## src/rtl/mult_share_pkg.sv

```systemverilog
// Shared constants and helpers for the multiplier-sharing arbiter and its core.
package mult_share_pkg;

  localparam int MULT_W   = 4;
  localparam int MULT_P_W = 2 * MULT_W;

  // Round-robin successor with an explicit wrap, so n need not be a power of two.
  function automatic int rr_next(input int idx, input int n);
    return (idx + 1 >= n) ? 0 : idx + 1;
  endfunction

endpackage

```

## src/rtl/multiplier_4bit.sv

```systemverilog
// Combinational 4x4 unsigned multiplier core with a full 8-bit product.
module multiplier_4bit
  import mult_share_pkg::*;
(
  input  logic [MULT_W-1:0]   a,
  input  logic [MULT_W-1:0]   b,
  output logic [MULT_P_W-1:0] p
);

  assign p = MULT_P_W'(a) * MULT_P_W'(b);

endmodule

```

## src/rtl/rr_arbiter.sv

```systemverilog
// Purely combinational round-robin arbiter: scans from ptr upward with wrap and
// grants the first requester found, only while enable is high.
module rr_arbiter #(
  parameter int N     = 4,
  parameter int IDX_W = $clog2(N)
) (
  input  logic [N-1:0]     req,
  input  logic [IDX_W-1:0] ptr,
  input  logic             enable,
  output logic [N-1:0]     gnt,
  output logic [IDX_W-1:0] gnt_idx,
  output logic             gnt_any
);

  int scan_idx;

  always_comb begin
    gnt      = '0;
    gnt_idx  = '0;
    gnt_any  = 1'b0;
    scan_idx = 0;
    if (enable) begin
      for (int k = 0; k < N; k++) begin
        scan_idx = int'(ptr) + k;
        if (scan_idx >= N) scan_idx = scan_idx - N;
        if (!gnt_any && req[IDX_W'(scan_idx)]) begin
          gnt[IDX_W'(scan_idx)] = 1'b1;
          gnt_idx               = IDX_W'(scan_idx);
          gnt_any               = 1'b1;
        end
      end
    end
  end

endmodule

```

## src/rtl/mult_share_arbiter.sv

```systemverilog
// Shares one W x W unsigned multiplier among N_REQ valid/ready requesters with
// round-robin arbitration and a single-entry, backpressured result register.
module mult_share_arbiter
  import mult_share_pkg::*;
#(
  parameter int N_REQ = 4,
  parameter int W     = 4,
  parameter int ID_W  = $clog2(N_REQ)
) (
  input  logic               clk,
  input  logic               rst_n,
  input  logic [N_REQ-1:0]   req_valid,
  output logic [N_REQ-1:0]   req_ready,
  input  logic [N_REQ*W-1:0] req_a,
  input  logic [N_REQ*W-1:0] req_b,
  output logic               res_valid,
  input  logic               res_ready,
  output logic [2*W-1:0]     res_p,
  output logic [ID_W-1:0]    res_id
);

  logic             res_valid_q, res_valid_d;
  logic [2*W-1:0]   res_p_q, res_p_d;
  logic [ID_W-1:0]  res_id_q, res_id_d;
  logic [ID_W-1:0]  rr_ptr_q, rr_ptr_d;

  logic             free;
  logic             arb_en;
  logic [N_REQ-1:0] gnt;
  logic [ID_W-1:0]  gnt_idx;
  logic             gnt_any;
  logic [W-1:0]     op_a, op_b;
  logic [2*W-1:0]   prod;

  // Gating with rst_n keeps req_ready low for the whole reset, not just after it.
  assign free   = !res_valid_q || res_ready;
  assign arb_en = rst_n && free;

  rr_arbiter #(
    .N     (N_REQ),
    .IDX_W (ID_W)
  ) u_arb (
    .req     (req_valid),
    .ptr     (rr_ptr_q),
    .enable  (arb_en),
    .gnt     (gnt),
    .gnt_idx (gnt_idx),
    .gnt_any (gnt_any)
  );

  assign req_ready = gnt;

  always_comb begin
    op_a = '0;
    op_b = '0;
    for (int i = 0; i < N_REQ; i++) begin
      if (gnt_idx == ID_W'(i)) begin
        op_a = req_a[i*W +: W];
        op_b = req_b[i*W +: W];
      end
    end
  end

  generate
    if (W == MULT_W) begin : g_core4
      multiplier_4bit u_core (
        .a (op_a),
        .b (op_b),
        .p (prod)
      );
    end else begin : g_core_generic
      assign prod = (2*W)'(op_a) * (2*W)'(op_b);
    end
  endgenerate

  // An accept always wins over a plain drain, which gives back-to-back results.
  always_comb begin
    res_valid_d = res_valid_q;
    res_p_d     = res_p_q;
    res_id_d    = res_id_q;
    rr_ptr_d    = rr_ptr_q;
    if (gnt_any) begin
      res_valid_d = 1'b1;
      res_p_d     = prod;
      res_id_d    = gnt_idx;
      rr_ptr_d    = ID_W'(rr_next(int'(gnt_idx), N_REQ));
    end else if (res_ready) begin
      res_valid_d = 1'b0;
    end
  end

  always_ff @(posedge clk or negedge rst_n) begin
    if (!rst_n) begin
      res_valid_q <= 1'b0;
      res_p_q     <= '0;
      res_id_q    <= '0;
      rr_ptr_q    <= '0;
    end else begin
      res_valid_q <= res_valid_d;
      res_p_q     <= res_p_d;
      res_id_q    <= res_id_d;
      rr_ptr_q    <= rr_ptr_d;
    end
  end

  assign res_valid = res_valid_q;
  assign res_p     = res_p_q;
  assign res_id    = res_id_q;

endmodule
```

## config.mk

```make
export PLATFORM = asap7
export DESIGN_NAME = mult_share_arbiter
export DESIGN_NICKNAME = d
export VERILOG_FILES = /design/src/rtl/mult_share_pkg.sv /design/src/rtl/multiplier_4bit.sv /design/src/rtl/rr_arbiter.sv /design/src/rtl/mult_share_arbiter.sv
export SDC_FILE = /design/constraint.sdc
export NUM_CORES = 1
export LEC_CHECK = 0
export ABC_CLOCK_PERIOD_IN_PS = 690
export BUFFER_PORTS_ARGS = -buffer_cell BUFx2_ASAP7_75t_R
export CORE_MARGIN = 3
export CORE_UTILIZATION = 35
export CORNER = TC
export DETAILED_ROUTE_END_ITERATION = 16
export PLACE_DENSITY = 0.68
export SLEW_MARGIN = 20
export SYNTH_ARGS = -nofsm -noshare
export SYNTH_HDL_FRONTEND = slang
export SYNTH_SLANG_ARGS = --single-unit
```

## constraint.sdc

```tcl
# times in ps, capacitances in fF
create_clock -name clk -period 690 [get_ports clk]
set_input_delay 103.5 -clock clk [delete_from_list [all_inputs] [get_ports clk]]
set_output_delay 103.5 -clock clk [all_outputs]
set_load 0.5 [all_outputs]
```

# After elaboration in Yosys (flattened, before gate mapping)
# Index checks and enable logic that the tools add are counted.
# W data, S select, Z words.
# word_totals
latchBits,0
ramBits,0
ff_bits,13
romBits,0
input_bits,39
memories,0
# classes
add_sub_neg,8
bitwise_logic,3
n_lt_le_gt_ge,13
div,0
n_reduce_logical,15
n_eq_ne,3
n_mul,1
n_shift,0
mux,60
# op_table
cell,count
$mux W4,16
$mux W2,14
$mux W1,22
$lt A2 B4 Y1 const B,4
$ge A3 B3 Y1 const B,4
$or A4 B4 Y4,3
$bmux W1 S2,4
$demux W1 S2,4
$ge A2 B1 Y1 const B,4
$logic_and A1 B1 Y1,8
$mul A4 B4 Y8,1
$sub A2 B1 Y2 const B,4
$add A2 B1 Y3 const B,2
$add A2 B2 Y3 const B,2
$eq A2 B2 Y1 const B,2
$logic_not A1 Y1,4
$ge A2 B3 Y1 const B,1
$eq A2 B1 Y1 const B,1
$logic_not A2 Y1,1
$reduce_bool A2 Y1,1
$logic_or A1 B1 Y1,1

# Logic depth before layout (Yosys ltp)
# depth
ltp_word,27
depth_mapped,19
depth_no_buf,16

# Hierarchy
# Synthesis repeated with hierarchy kept, for this count alone.
# unflattened
cells_unflattened,223
hier_area_um2,25.515
# modules_own_cells
module,instances,cells_per_inst,area_each_um2,seq_area_each_um2
mult_share_arbiter,1,117,14.274,4.928
multiplier_4bit,1,74,8.267,0.000
rr_arbiter,1,32,2.974,0.000

# Least setup slack after synthesis
# Ideal clock, no wire load.
# synth_timing
path_kind,input to register
from,input req_valid[0]
to,"register res_p_q[6], in the netlist res_p[6]"
arrival_time_ps,674.4
slack_ps,-3.5
stages,18
path_buffers,2
setup_ps,19.1
path_cell_list,AND3x2 > OR3x1 > BUFx6f > OR3x1 > AO21x2 > AO221x1 > BUFx3 > AND2x2 > FAx1 > INVx1 > FAx1 > INVx1 > FAx1 > NOR2x1 > INVx1 > AO21x1 > AND5x1 > OA31x2
# synth_via
elab_chain_len,23
word_cells_on_any_way,44
classes_between,mul: 1; eq/ne: 3; mux: 33; reduce/logical: 7
# synth_rtl
item,line_no,rtl
from (decl),mult_share_arbiter.sv:12,"input logic [N_REQ-1:0] req_valid,"
$bmux W1 S2,rr_arbiter.sv:26,if (!gnt_any && req[IDX_W'(scan_idx)]) begin
$mux W1 (implied by the code) (2 in a row),rr_arbiter.sv:26,
$mux W1,rr_arbiter.sv:26,
$mux W1,rr_arbiter.sv:22,if (enable) begin
$logic_not A1 Y1,rr_arbiter.sv:26,
$logic_and A1 B1 Y1,rr_arbiter.sv:26,
$mux W1,rr_arbiter.sv:26,
$mux W1,rr_arbiter.sv:22,
[... 3 more ...],-,
$mux W1,rr_arbiter.sv:22,
$logic_not A1 Y1,rr_arbiter.sv:26,
$logic_and A1 B1 Y1,rr_arbiter.sv:26,
$mux W2,rr_arbiter.sv:26,
$mux W2,rr_arbiter.sv:22,
$logic_not A2 Y1,mult_share_arbiter.sv:57,if (gnt_idx == ID_W'(i)) begin
$mux W4 (4 in a row),mult_share_arbiter.sv:57,
$mul A4 B4 Y8,multiplier_4bit.sv:10,assign p = MULT_P_W'(a) * MULT_P_W'(b);
to (signal assigned),mult_share_arbiter.sv:100,res_p_q <= res_p_d;
to (decl),mult_share_arbiter.sv:23,"logic [2*W-1:0] res_p_q, res_p_d;"
# Parallel ways exist; a longest one is shown, timed or not. The select of a mux whose other input is x is not followed.
# A chain may end at the register's enable or synchronous reset.

# Final worst setup path
# layout_timing
from,register rr_ptr_q[1]
to,"register res_p_q[6], in the netlist res_p[6]"
# layout_via
elab_chain_len,26
word_cells_on_any_way,63
classes_between,add/sub: 7; mul: 1; order compare: 4; eq/ne: 3; mux: 41; reduce/logical: 7
# layout_rtl
item,line_no,rtl
from (decl),mult_share_arbiter.sv:25,"logic [ID_W-1:0] rr_ptr_q, rr_ptr_d;"
from (signal assigned),mult_share_arbiter.sv:102,rr_ptr_q <= rr_ptr_d;
$ge A2 B3 Y1 / $sub A2 B1 Y2 (equally long branches),rr_arbiter.sv:25,if (scan_idx >= N) scan_idx = scan_idx - N;
$mux W2,rr_arbiter.sv:25,
$mux W2,rr_arbiter.sv:22,
$bmux W1 S2,rr_arbiter.sv:26,
$mux W1 (implied by the code) (2 in a row),rr_arbiter.sv:26,
$mux W1,rr_arbiter.sv:26,
$mux W1,rr_arbiter.sv:22,
$logic_not A1 Y1,rr_arbiter.sv:26,
[... 6 more ...],-,
$mux W1,rr_arbiter.sv:22,
$logic_not A1 Y1,rr_arbiter.sv:26,
$logic_and A1 B1 Y1,rr_arbiter.sv:26,
$mux W2,rr_arbiter.sv:26,
$mux W2,rr_arbiter.sv:22,
$logic_not A2 Y1,mult_share_arbiter.sv:57,
$mux W4 (4 in a row),mult_share_arbiter.sv:57,
$mul A4 B4 Y8,multiplier_4bit.sv:10,
# Parallel ways exist; a longest one is shown, timed or not. The select of a mux whose other input is x is not followed.

==> impl_metrics.csv <==
group,metric,value,unit
placement,portBuffers,51,
clocking,cts_root_buf,"BUFx2",
logic_synthesis,synth_comb_area_leader,"compound AO/OA/AOI/OAI gates",
run_status,status,"complete, no violations",
clocking,cts_setup_buffers,0,
power_and_ir_drop,power_frac_comb,75.8,%
worst_setup_path,critPathKind,"flop to flop",
timing,rsz0062_at_grt,"false",
routing,wl_m4,170,µm
logic_synthesis,synth-simple-area-share,28.7,%
grt,grt_overflow,0,
placement,gp_congestion,0.579,
logic_synthesis,yosys_warnings,1,
logic_synthesis,synth_seq_cells,13,
timing,final.setup.tns,0,ps
floorplanning,rows,34,
clocking,clock_sinks,13,
clocking,cts_buffers,3,
worst_setup_path,critical_path_peak_fanout,8,
timing,fin_skew,2.71,ps
timing,fmax,1530,MHz
clocking,cts_hold_buf,0,
timing,hold_viol,0,
worst_setup_path,cp_cell_sequence,"BUFx6f > AND3x2 > OR3x1 > OR3x1 > AO21x2 > AO221x1 > AND2x4 > FAx1 > INVx1 > FAx1 > INVx1 > FAx1 > NOR2x1 > INVx1 > AO21x1 > AND5x1 > OA31x2",
timing,hold_slack,63.8,ps
floorplanning,dieWidth,15.7,µm
power_and_ir_drop,powerDensity,4600,mW/mm²
logic_synthesis,synthArstFlopShare,100,%
grt,grt_pass1_wl,1350,µm
logic_synthesis,synth_ff_type,"DFFASRHQNx1",
power_and_ir_drop,power_switching,0.0822,mW
logic_synthesis,synth_area_per_cell,0.121,µm²
routing,wirelength,856,µm
hold_path,worstHoldStart,"res_p[5]",
layout,num_antenna_cells,0,
power_and_ir_drop,switching_share,43.8,%
power_and_ir_drop,pwr-share-seq,17.1,%
routing,vias,2897,
worst_setup_path,crit_start,"rr_ptr_q[1]",
routing,final_antenna_net_count,0,
layout,drive_gt1_share,44.6,%
logic_synthesis,synth_compound_area_share,41.9,%
timing,slew_viol_final,0,
layout,area_growth,24.8,%
worst_setup_path,cp.arrival,680,ps
logic_synthesis,synthAdderAreaFrac,2.28,%
power_and_ir_drop,clkPwrFrac,7.0,%
floorplanning,die_area,245,µm²
grt,grt.total_usage,4.17,%
routing,top_layer,"M5",
logic_synthesis,yosysSeqAreaShare,15.1,%
clocking,htreeDepth,1,
grt,grt_max_degree,14,
clocking,clockBufferDepth,2,
timing,maxSlewHeadroom,65.9,%
clocking,insertion_delay,42,ps
worst_setup_path,setup.worst_path.start_class,"flop",
floorplanning,initial_utilization,37.0,%
clocking,cts_resized,0,
power_and_ir_drop,p_leak,30.3,nW
layout,fillCellCount,491,
layout,final_common_cell,"BUFx2",
clocking,tritoncts,"done",
power_and_ir_drop,ir_drop,1.19,mV
clocking,cts.clk_slew.worst_paths,24,ps
floorplanning,die_y,15.7,µm
power_and_ir_drop,internal_power,0.106,mW
worst_setup_path,regToRegStartpoint,"rr_ptr_q[1]",
routing,drc,0,
floorplanning,io-pin-count,54,
hold_path,min_path_type,"flop to flop",
routing,drt_iter0_drc,94,
layout,final_cell_mix,"55 x BUFx2, 32 x INVx1, 28 x BUFx3",
routing,wl_m3,383,µm
power_and_ir_drop,report.power.total,0.188,mW
worst_setup_path,slowest_stage,"FAx1",
timing,finalCritPeriodShare,94.8,%
placement,place_inst,416,
logic_synthesis,synth_cell_types,44,
routing,viasPerCell,6.86,
timing,fin_crit,654,ps
routing,wl_m2,270,µm
layout,fin_util,46.2,%
layout,stdcell_count,422,
logic_synthesis,synth_xor_area_share,1.96,%
floorplanning,core-area,88.2,µm²
job,max-cap-violations,0,
layout,nets,397,
worst_setup_path,required,716,ps
routing,avgRoutedWirePerCell,2.03,µm
logic_synthesis,syn-cell-area,32.7,µm²
routing,first_pass_iters,4,
placement,hpwlAfterDp,764,µm
worst_setup_path,slowest_delay,70,ps
timing,finalSetupViolCount,0,
worst_setup_path,endpoint_kind,"flop",
logic_synthesis,syn_inst,271,
grt,grt_pass1_vias,2744,
timing,tightest_slew,109,ps
==> cell families (layout without fill, tap and decap cells) <==
family / Yosys count / in the layout
AO/OA/AOI/OAI: 98 / 98
XOR/XNOR: 4 / 4
adder cells (fa/ha/maj): 4 / 4
buffers and inverters: 51 / 121
flip-flops: 13 / 13
other: 2 / 15
AND/OR/NAND/NOR: 99 / 99
==> routing by layer <==
metal,track usage [%],up-vias
M7,0,-
M6,0,0
M5,1.09,0
M4,3.88,29
M3,7.97,159
M2,7.53,1549
M1,-,1160
==> synthesized netlist by cell type, drive strengths merged (5+ instances only) <==
cell	n	area, µm²
INV	32	1.40
AND3	18	1.59
DFFASRHQN	13	4.93
AND2	17	1.60
OA211	6	0.700
AOI21	6	0.700
BUF	19	1.78
AO31	6	1.40
AND4	14	1.43
OR4	10	1.02
OAI21	5	0.583
AOI211	7	1.22
AO221	6	0.875
OA21	10	1.02
OA31	7	1.53
OR3	17	1.50
AO21	25	2.20
NAND2	13	1.20
==> state kept, by name, summed over array words and instances, names as in the netlist <==
register	cells
res_valid	1
rr_ptr_q	2
res_p	8
res_id	2
==> power groups by stage <==
stage | Clock, mW | Combinational, mW | Sequential [mW]
global placement | 0 | 0.138 | 0.0335
floorplan | 0 | 0.113 | 0.0320
finish | 0.0132 | 0.142 | 0.0322
CTS | 0.0133 | 0.139 | 0.0331
global route | 0.0141 | 0.150 | 0.0326
detailed placement | 0 | 0.139 | 0.0336
==> critical path, delay by kind of cell, from the launching register on <==
| family | cells | cell delay (ps) |
|---|---|---|
| compound gates | 4 | 124 |
| fa+ha+maj | 3 | 169 |
| buf+inv | 4 | 89 |
| flops | 1 | 64 |
| simple gates | 6 | 188 |
==> through the flow <==
stage	area, µm²	worst slack [ps]
finish	40.8	36.1
global placement	40.3	1.33
floorplan	33.2	0.448
CTS	40.5	13.9
detailed placement	40.3	-13.1
global route	40.8	2.46
==> final timing paths <==
path	to	slack [ps]	depth (start not counted)
worst max-delay path	res_p[6]	36	17
worst min-delay path	res_p[5]	64	1
worst min register to register	res_p[5]	64	1
worst max register to register	res_p[6]	36	17
min in group asynchronous	rr_ptr_q[1]	74	2
max in group asynchronous	res_p[5]	595	2
==> area by class of cell <==
cell class | instances | area (µm²) | share of cell area [%]
flip-flops and latches | 13 | 4.93 | 12.1
clock buffers | 4 | 0.292 | 0.715
tie cells | 15 | 0.656 | 1.61
well taps | 68 | 1.98 | 4.86
inverters | 32 | 1.40 | 3.43
repair buffers | 85 | 7.04 | 17.3
multi-input cells | 205 | 24.5 | 60.0
Note: power is estimated with default switching activity, not from simulation.
